--- src/rtl/rs485_uart_tx.sv ---
// Half-duplex RS485 8N1 transmitter with one-byte holding buffer and DE lead/tail guard times.
// Optional even parity bit between data and stop when RS485_TX_PARITY_EN is defined.
module rs485_uart_tx #(
  parameter int BIT_DIV   = 16,
  parameter int LEAD_BITS = 1,
  parameter int TAIL_BITS = 2
) (
  input  logic       clk,
  input  logic       reset,
  input  logic [7:0] din,
  input  logic       din_valid,
  output logic       din_ready,
  output logic       tx,
  output logic       tx_en,
  output logic       busy
);

  localparam logic [15:0] DIV_LAST  = 16'(BIT_DIV - 1);
  localparam logic [15:0] LEAD_LAST = 16'(LEAD_BITS - 1);
  localparam logic [15:0] TAIL_LAST = 16'(TAIL_BITS - 1);

  typedef enum logic [2:0] {
    IDLE,
    LEAD,
    START,
    DATA,
`ifdef RS485_TX_PARITY_EN
    PARITY,
`endif
    STOP,
    TAIL
  } state_t;

  state_t      state_q, state_d;
  logic [15:0] div_q, div_d;
  logic [15:0] cnt_q, cnt_d;
  logic [7:0]  shift_q, shift_d;
  logic [7:0]  hold_q, hold_d;
  logic        hold_full_q, hold_full_d;
  logic        din_ready_q, din_ready_d;
  logic        tx_q, tx_d;
  logic        tx_en_q, tx_en_d;
  logic        busy_q, busy_d;
  logic        accept;
  logic        load;
  logic        bit_end;
  logic        parity_q, parity_d;

`ifdef RS485_TX_PARITY_EN
  function automatic logic even_parity(input logic [7:0] b);
    return ^b;
  endfunction
`endif

  assign din_ready = din_ready_q;
  assign tx        = tx_q;
  assign tx_en     = tx_en_q;
  assign busy      = busy_q;

  // Next-state, divider, shifter, holding register and registered output values
  always_comb begin
    state_d     = state_q;
    cnt_d       = cnt_q;
    shift_d     = shift_q;
    hold_d      = hold_q;
    hold_full_d = hold_full_q;
    parity_d    = parity_q;
    load        = 1'b0;
    accept      = din_valid && !hold_full_q;
    bit_end     = (div_q == DIV_LAST);

    if (state_q != IDLE) begin
      div_d = bit_end ? 16'd0 : div_q + 16'd1;
    end else begin
      div_d = 16'd0;
    end

    case (state_q)
      IDLE: begin
        if (hold_full_q) begin
          cnt_d = 16'd0;
          if (LEAD_BITS != 0) begin
            state_d = LEAD;
          end else begin
            state_d = START;
            load    = 1'b1;
          end
        end else begin
          state_d = IDLE;
        end
      end
      LEAD: begin
        if (bit_end) begin
          if (cnt_q == LEAD_LAST) begin
            state_d = START;
            load    = 1'b1;
            cnt_d   = 16'd0;
          end else begin
            cnt_d = cnt_q + 16'd1;
          end
        end else begin
          state_d = LEAD;
        end
      end
      START: begin
        if (bit_end) begin
          state_d = DATA;
          cnt_d   = 16'd0;
        end else begin
          state_d = START;
        end
      end
      DATA: begin
        if (bit_end) begin
          shift_d = {1'b0, shift_q[7:1]};
          if (cnt_q == 16'd7) begin
`ifdef RS485_TX_PARITY_EN
            state_d = PARITY;
`else
            state_d = STOP;
`endif
            cnt_d = 16'd0;
          end else begin
            cnt_d = cnt_q + 16'd1;
          end
        end else begin
          state_d = DATA;
        end
      end
`ifdef RS485_TX_PARITY_EN
      PARITY: begin
        if (bit_end) begin
          state_d = STOP;
        end else begin
          state_d = PARITY;
        end
      end
`endif
      STOP: begin
        if (bit_end) begin
          cnt_d = 16'd0;
          if (hold_full_q) begin
            state_d = START;
            load    = 1'b1;
          end else if (TAIL_BITS != 0) begin
            state_d = TAIL;
          end else begin
            state_d = IDLE;
          end
        end else begin
          state_d = STOP;
        end
      end
      TAIL: begin
        // A new byte cuts the tail short; the driver is already enabled so no re-lead.
        if (hold_full_q) begin
          state_d = START;
          load    = 1'b1;
          div_d   = 16'd0;
          cnt_d   = 16'd0;
        end else if (bit_end) begin
          if (cnt_q == TAIL_LAST) begin
            state_d = IDLE;
          end else begin
            cnt_d = cnt_q + 16'd1;
          end
        end else begin
          state_d = TAIL;
        end
      end
      default: begin
        state_d = IDLE;
      end
    endcase

    if (load) begin
      shift_d     = hold_q;
      hold_full_d = 1'b0;
`ifdef RS485_TX_PARITY_EN
      parity_d    = even_parity(hold_q);
`else
      parity_d    = 1'b0;
`endif
    end else begin
      parity_d = parity_q;
    end

    if (accept) begin
      hold_d      = din;
      hold_full_d = 1'b1;
    end else begin
      hold_d = hold_q;
    end

    case (state_d)
      START:   tx_d = 1'b0;
      DATA:    tx_d = shift_d[0];
`ifdef RS485_TX_PARITY_EN
      PARITY:  tx_d = parity_d;
`endif
      default: tx_d = 1'b1;
    endcase

    tx_en_d     = (state_d != IDLE);
    busy_d      = (state_d != IDLE) || hold_full_d;
    din_ready_d = !hold_full_d;
  end

  // State and output registers
  always_ff @(posedge clk or posedge reset) begin
    if (reset) begin
      state_q     <= IDLE;
      div_q       <= 16'd0;
      cnt_q       <= 16'd0;
      shift_q     <= 8'd0;
      hold_q      <= 8'd0;
      hold_full_q <= 1'b0;
      parity_q    <= 1'b0;
      din_ready_q <= 1'b1;
      tx_q        <= 1'b1;
      tx_en_q     <= 1'b0;
      busy_q      <= 1'b0;
    end else begin
      state_q     <= state_d;
      div_q       <= div_d;
      cnt_q       <= cnt_d;
      shift_q     <= shift_d;
      hold_q      <= hold_d;
      hold_full_q <= hold_full_d;
      parity_q    <= parity_d;
      din_ready_q <= din_ready_d;
      tx_q        <= tx_d;
      tx_en_q     <= tx_en_d;
      busy_q      <= busy_d;
    end
  end

endmodule
--- config.mk ---
export PLATFORM = ihp-sg13g2
export DESIGN_NAME = rs485_uart_tx
export DESIGN_NICKNAME = d
export VERILOG_FILES = /design/src/rtl/rs485_uart_tx.sv
export SDC_FILE = /design/constraint.sdc
export NUM_CORES = 1
export LEC_CHECK = 0
export ABC_AREA = 1
export BUFFER_PORTS_ARGS = -buffer_cell sg13g2_buf_1
export CORE_UTILIZATION = 54
export DETAILED_ROUTE_END_ITERATION = 10
export PLACE_DENSITY = 0.78
export SYNTH_ARGS = -nofsm -noshare
export SYNTH_HDL_FRONTEND = slang
export SYNTH_SLANG_ARGS = --single-unit
--- constraint.sdc ---
create_clock -name clk -period 1.5 [get_ports clk]
set_clock_uncertainty 0.2 [all_clocks]
set_input_delay 0.225 -clock clk [delete_from_list [all_inputs] [get_ports clk]]
set_output_delay 0.225 -clock clk [all_outputs]
set_load 0.05 [all_outputs]
# --- Word-level counts from Yosys, hierarchy flattened ---
# Index checks and enable logic that the tools add are counted.
totals:
  register_bits: 56
  latch_bits: 0
  mem_bits_rw: 0
  rom_bits: 0
  in_bits: 11
  output_inout_bits: 4
  word_cells: 80
  mem_count: 0
op_classes:
  n_addsub: 2
  multipliers: 0
  div_mod_pow: 0
  order_cmp: 0
  n_eq_ne: 16
  shifts: 0
  n_mux: 37
  n_bitwise: 0
  reduce_logical: 14
op_table:
  columns: ["cell", "n"]
  rows:
  - ["2-to-1 mux 16 bit", 13]
  - ["case mux 16 bit (5 select lines)", 1]
  - ["adder 16 x 1 -> 16 bit (second input constant)", 2]
  - ["2-to-1 mux 3 bit", 9]
  - ["2-to-1 mux 8 bit", 3]
  - ["case mux 3 bit (6 select lines)", 1]
  - ["== test 16 x 1 -> 1 bit (second input constant)", 1]
  - ["== test 16 x 3 -> 1 bit (second input constant)", 1]
  - ["== test 16 x 4 -> 1 bit (second input constant)", 1]
  - ["logical NOT 16 bit", 1]
  - ["== test 3 x 2 -> 1 bit (second input constant)", 4]
  - ["2-to-1 mux 1 bit", 8]
  - ["AND reduction 7 bit", 1]
  - ["== test 3 bit (second input constant)", 2]
  - ["inequality test 2 bit (second input constant)", 3]
  - ["inequality test 3 bit (second input constant)", 2]
  - ["nonzero test 3 bit", 2]
  - ["nonzero test 5 bit", 1]
  - ["nonzero test 2 bit", 2]
  - ["== test 3 x 1 -> 1 bit (second input constant)", 1]
  - ["logical NOT 3 bit", 1]
  - ["case mux 1 bit (3 select lines)", 1]
  - ["logical NOT 1 bit", 2]
  - ["inequality test 2 x 1 -> 1 bit (second input constant)", 1]
  - ["other kinds (5)", 5]

# --- Longest topological paths before layout ---
# Gate-level depths: netlist of run 1.
logic_depth:
  ltp_word: 7
  mapped_depth: 12
  ltp_nobuf: 12

# --- Least setup slack after synthesis of run 1 ---
# No wires, ideal clock.
synth_timing:
  kind: "reg-to-reg"
  start: "reg div_q[0]"
  end: "reg div_q[15]"
  setup_ns: 0.120
  t_arrival_ns: 1.227
  required_ns: 1.180
  slack_ns: -0.047
  stages_incl_launch_ff: 10
  path_buffers: 0
  period_less_slack_ns: 1.547
  cell_sequence: "dfrbpq_1 nand2_2 nor3_2 nand4_1 nor3_2 nand4_1 nor3_2 nand2_2 nand2b_2 nor2b_2"
synth_between:
  elab_chain_len: 5
  word_cells_on_any_way: 6
  cone_classes: "1 x add/sub; 1 x eq/ne; 4 x mux"
synth_rtl:
  columns: ["item", "line_no", "source"]
  rows:
  - ["start: declaration", "35", "logic [15:0] div_q, div_d;"]
  - ["start signal: assignment", "225", "div_q <= div_d;"]
  - ["adder 16 x 1 -> 16 bit / == test 16 x 4 -> 1 bit (equally long branches)", "73, 70", null]
  - ["2-to-1 mux 16 bit (*)", "73", "div_d = bit_end ? 16'd0 : div_q + 16'd1;"]
  - ["2-to-1 mux 16 bit (*)", "72", "if (state_q != IDLE) begin"]
  - ["2-to-1 mux 16 bit", "156", "if (hold_full_q) begin"]
  - ["2-to-1 mux 16 bit (*)", "78", "case (state_q)"]
  - ["named net div_d[15]", "35", null]
# The timed path passes the listed nets; every way through them passes the cells marked *.
# A chain may end at the register's enable or synchronous reset.

# --- Worst setup path in the final report of run 1 ---
layout_timing:
  start: "reg div_q[9]"
  end: "reg busy_q (netlist: busy)"
layout_between:
  elab_chain_len: 6
  word_cells_on_any_way: 15
  cone_classes: "1 x eq/ne; 12 x mux; 2 x reduce/logical"
layout_rtl:
  columns: ["item", "line_no", "source"]
  rows:
  - ["== test 16 x 4 -> 1 bit (*)", "70", "bit_end = (div_q == DIV_LAST);"]
  - ["2-to-1 mux 3 bit, or another cell as far along", "161", "end else if (bit_end) begin"]
  - ["2-to-1 mux 3 bit / case mux 1 bit (3 select lines) (equally long branches)", "156, 78", null]
  - ["case mux 3 bit (6 select lines) / 2-to-1 mux 1 bit (equally long branches)", "78, 176", null]
  - ["nonzero test 3 bit / 2-to-1 mux 1 bit (equally long branches)", "205, 188", null]
  - ["logical OR 1 bit (*)", "205", "busy_d = (state_d != IDLE) || hold_full_d;"]
  - ["named net busy_d", "43", "logic busy_q, busy_d;"]
  - ["end signal: assignment", "234", "busy_q <= busy_d;"]
  - ["end: declaration", "43", null]
# Marked as above.

==> impl_metrics.toml, run 1 <==
[finish]
n_antenna_cell = 0
design_area_um2 = 6590
final_util_pct = 76.4
syn_to_final_growth_pct = 33.5
drive_gt1_share_pct = 20.3
final_nets = 483

[clock_tree]
clock-sinks = 56
clock-root-buffer = "buf_4"
path_clk_slew_ps = 50
clock_latency_ps = 240
cts_buffer_depth = 2
numCtsBuffers = 9
cts_tree = "built"
htreeDepth = 3

[power_and_ir_drop]
p_per_area_nw_per_um2 = 699
peakVddDrop_mv = 9.73
p_leak_nw = 178

[route]
drt_first_iter_violations = 184
wl_metal2_mm = 5.53
routed-via-count = 2677
antenna_left = 0
metal4_wirelength_um = 656
wire_per_inst_um = 20.4
wl_mm = 9.75
vias_per_cell = 5.61
wl_metal3_mm = 3.56
dr.pass1.iters = 4
drc_errors = 0

[critical_path]
crit_arrival_ps = 1510
required_ps = 1410
endpoint_kind = "register"
start_kind = "register"
crit_type = "reg2reg"
crit_fanout = 3

[timing]
hold_viol_final = 0
min_period_ps = 1590
fin_hold_ws_ps = 47.9
fin_ws_ps = -91.8
setup_violations = 25
fmax_mhz = 628
drv_slew = 0
rsz0062_at_grt = "yes"
drv_fanout = 0
tightest_slew_ps = 238
slew_headroom_pct = 90.5
post-route-period-util_pct = 106

[logic_synthesis]
syn_nets = 328
synth_commonest_cells = "56 x dfrbpq_1, 51 x inv_1, 44 x nor2_1"
syn-mean-instance-area_um2 = 15.6
synth_area_leader_cell = "dfrbpq_1"
synthFlopType = "dfrbpq_1"
ys_ff_latch = 56
synth_top_area_share_pct = 55.6
yosysMostFrequentCell = "dfrbpq_1"
yosysWarnings = 1
ys_types = 24
syn_inst = 317
yosys-top-cells-area = "dfrbpq_1 56%, nor2_1 6.5%, inv_1 5.6%, nor3_1 5.0%, nand2_1 4.7%"
synth-seq-area-share_pct = 55.6
synth_area_um2 = 4940

[floorplan]
start_util_pct = 57.2
core_area_um2 = 8620
dieWidth_um = 131
num_rows = 24
dieArea_um2 = 17100
ios = 15
fp.dieH_um = 131
num_tap_cells = 0

[placement]
gp_congestion = 0.459
io_buffer_count = 14
hpwl_mm = 6.51
dpl_cell_area_um2 = 5650
dp_slack_ps = -128

[outcome]
failed_checks = "negative setup slack"
status = "finished with violations"

[global_route]
antenna_found_initial = 0
overflow = 0
grt_max_degree = 9
grt_pass1_wl_mm = 14.6
grt_pass1_vias = 2496
grt.total_usage_pct = 7.37

[job]
maxCapViolations = 0

[min_path]
hp-class = "in2async"
## final cells by class
cell class                 instances  area [µm²]
fill                             340        2040
clock buffer                      16         181
timing repair buffer             147        1260
multi-input combinational        207        2090
inverter                          51         299
sequential                        56        2760
## per-stage QoR
stage	setup TNS [ps]	total power [mW]	std cells
after CTS	-577	4.39	451
after global routing	-4010	4.83	477
after detailed placement	-1760	3.67	410
final	-983	4.61	477
after global placement	-294	3.62	410
after floorplan	-41.4	3.30	317
## final timing paths
kind / start / slack, ps / cells past startpoint / to
setup reg to reg: div_q[9] / -90 / 12 / busy
hold / removal: reset / 50 / 2 / shift_q[7]
min in group clk: cnt_q[8] / 100 / 2 / cnt_q[8]
setup / recovery: div_q[9] / -90 / 12 / busy
hold reg to reg: cnt_q[8] / 100 / 2 / cnt_q[8]
max in group asynchronous: reset / 700 / 4 / cnt_q[1]
## power by group
part / internal [mW] / switching (mW) / total (mW)
clock network: 0.274 / 0.320 / 0.594
logic: 0.589 / 0.768 / 1.36
registers: 2.53 / 0.128 / 2.66
## registers in the layout, summed over array words and instances, names as in the netlist
signal       count
cnt_q           16
div_q           16
hold_q           8
shift_q          8
state_q          3
busy             1
din_ready        1
hold_full_q      1
tx               1
tx_en            1
## worst max-delay path: stages (launching register included)
cell	delay, ps
dfrbpq_2	200
nor2_2	60
nand3_1	110
nor3_2	130
nand2_2	80
buf_1	80
inv_2	40
nand3b_1	130
nand3_1	60
inv_1	50
nor4_2	140
buf_2	130
nand3_1	60
## what timing repair did
| action | in CTS | in global routing |
|---|---|---|
| pin swaps | 9 | 16 |
| hold buffers | 8 | 0 |
| setup buffers | 17 | 28 |
| endpoints found under the hold margin | 8 | 0 |
| resized for setup | 30 | 41 |
| setup endpoints to repair | 32 | 40 |
## layout by cell type, fill, tap and decap left out, types with 3 or more instances in the layout
cell,n
a21oi_2,3
nor2_1,29
nor3_1,17
dfrbpq_2,8
inv_1,43
buf_1,125
buf_4,11
dfrbpq_1,48
nor3_2,13
nor2b_2,4
nand2_2,10
dlygate4sd3_1,8
nor2_2,18
buf_8,5
a22oi_1,8
mux2_1,8
inv_2,6
o21ai_1,24
nand4_1,4
a21oi_1,12
nor2b_1,3
nand3_1,18
buf_2,14
nand2_1,25
## cell families after synthesis
kind of cell,share of synthesized area [%]
multiplexers,2.94
buffers and inverters,6.10
XOR/XNOR,0.294
AND/OR/NAND/NOR,26.1
flip-flops,55.6
AO/OA/AOI/OAI,8.93
## metal layers
metal	share of wire, %	GRT usage [%]	up-vias
Metal2	57	20.8	1176
Metal3	37	10.1	97
Metal1	-	-	1404
Metal4	6.7	0	0
Metal5	0	0	-
Power figures use the tool's default switching activity.
==> run 2, diff against run 1 <==
--- a/config.mk
+++ b/config.mk
@@ -10,6 +10,7 @@
 export CORE_UTILIZATION = 54
 export DETAILED_ROUTE_END_ITERATION = 10
 export PLACE_DENSITY = 0.78
+export REMOVE_ABC_BUFFERS = 1
 export SYNTH_ARGS = -nofsm -noshare
 export SYNTH_HDL_FRONTEND = slang
 export SYNTH_SLANG_ARGS = --single-unit
==> run 2 against run 1 <==
The flow still finishes with violations (negative setup slack). Sequential power about the same. Die area unchanged. Combinational power down 7%. Setup slack worse by 17 ps. Fmax down 1.1%. Non-clock buffer count down 24. Register-to-register slack worse by 20 ps. Sequential share of layout area up 1.0 points. Routed wire length down 3.6%. First-iteration DRC count down 15%. Hold slack better by 5.2 ps. Sequential cell count unchanged. Critical path type unchanged. Largest cell class unchanged.
==> impl_metrics.toml, run 2 (same netlist as run 1, synthesis figures left out) <==
[timing]
rsz0062_at_grt = "yes"
drv_slew = 0
min_period_ps = 1610
post-route-period-util_pct = 107
setup_violations = 25
slew_headroom_pct = 89.1
fin_ws_ps = -109
fin_hold_ws_ps = 53.1
fmax_mhz = 621
tightest_slew_ps = 273
drv_fanout = 0
hold_viol_final = 0
tns_ps = -992

[route]
wire_per_inst_um = 21.1
drt_first_iter_violations = 157
drc_errors = 0
wl_metal3_mm = 3.50
wl_mm = 9.40
wl_metal2_mm = 5.25
antenna_left = 0
routed-via-count = 2625
metal4_wirelength_um = 641
dr.pass1.iters = 4
vias_per_cell = 5.89

[critical_path]
crit_arrival_ps = 1530
start_kind = "register"
endpoint_kind = "register"
required_ps = 1420
crit_fanout = 5
crit_type = "reg2reg"

[global_route]
grt.total_usage_pct = 7.23
grt_pass1_vias = 2544
antenna_found_initial = 0
grt_pass1_wl_mm = 14.4
grt_max_degree = 9
overflow = 0

[floorplan]
start_util_pct = 57.2
dieWidth_um = 131
fp.dieH_um = 131
core_area_um2 = 8620
num_rows = 24
dieArea_um2 = 17100
num_tap_cells = 0
ios = 15

[finish]
n_antenna_cell = 0
top_regs = "cnt_q (16), div_q (16)"
layout_commonest_cell = "buf_1"
final_cell_mix = "97 x buf_1, 47 x dfrbpq_1, 44 x inv_1, 30 x nor2_1, 24 x o21ai_1"
syn_to_final_growth_pct = 30.4
drive_gt1_share_pct = 22.0
final_nets = 459
final_util_pct = 74.7

[placement]
dp_slack_ps = -95.7
gp_congestion = 0.455
hpwl_mm = 6.25
io_buffer_count = 14

[power_and_ir_drop]
p_per_area_nw_per_um2 = 693
p_leak_nw = 186
peakVddDrop_mv = 7.58
power_mw = 4.46

[clock_tree]
clock-sinks = 56
clock_latency_ps = 230
path_clk_slew_ps = 50
clock-root-buffer = "buf_4"
htreeDepth = 3
cts_buffer_depth = 2
cts_tree = "built"
numCtsBuffers = 9

[min_path]
hp-class = "in2reg"

[outcome]
failed_checks = "negative setup slack"
status = "finished with violations"

[job]
maxCapViolations = 0
==> run 2: changes by cell type in the layout (fill, tap and decap cells not counted), sizes merged <==
cell,before,now
buf,155,124
==> run 2: report_power, final <==
group          switching, mW  total, mW  internal, mW
clock network          0.297      0.518         0.221
logic                  0.716       1.27         0.555
registers              0.138       2.67          2.53
total                   1.15       4.46          3.31
==> run 2: metal layers <==
metal   track usage, %  share of wire, %  vias up
Metal3            10.2                37      109
Metal1               -                 -     1350
Metal5               0                 0        -
Metal4           0.219               6.8        0
Metal2            19.7                56     1166
==> run 2: final timing paths <==
path	start	cells after the start	endpoint	slack (ps)
max in group asynchronous	reset	4	shift_q[1]	670
hold / removal	din_valid	5	hold_full_q	50
hold reg to reg	cnt_q[6]	2	cnt_q[6]	110
setup / recovery	div_q[13]	13	busy	-110
setup reg to reg	div_q[13]	13	busy	-110
min in group asynchronous	reset	3	state_q[0]	230
==> run 2: final cells by class <==
| class | count | area, µm² |
|---|---|---|
| flip-flops and latches | 56 | 2760 |
| fillers | 349 | 2180 |
| multi-input cells | 207 | 2120 |
| repair buffers | 123 | 1130 |
| inverters | 51 | 298 |
| clock buffers | 9 | 131 |
==> run 2: worst max-delay path, stage by stage (launching register included) <==
cell      delay, ps
dfrbpq_1        200
nor2_2           60
nand3_1         100
nor3_2          110
nand2_2          80
buf_1            80
buf_2            90
buf_8            80
nor2_2          120
buf_1           110
inv_2            40
o21ai_1         120
nor2_2           60
nand3_1          40
==> run 2: timing repair <==
item,4_1_cts,5_1_grt
hold buffers,8,0
endpoints found under the hold margin,8,0
pin swaps,15,16
endpoints found under the setup margin,30,38
gates resized for setup,24,57
setup buffers,9,15
==> run 2: metrics by stage <==
stage / instance area, µm² / std cells
final: 6440 / 446
after CTS: 6060 / 434
after global routing: 6440 / 446
after global placement: 5630 / 409
after floorplan: 4910 / 314
after detailed placement: 5630 / 409
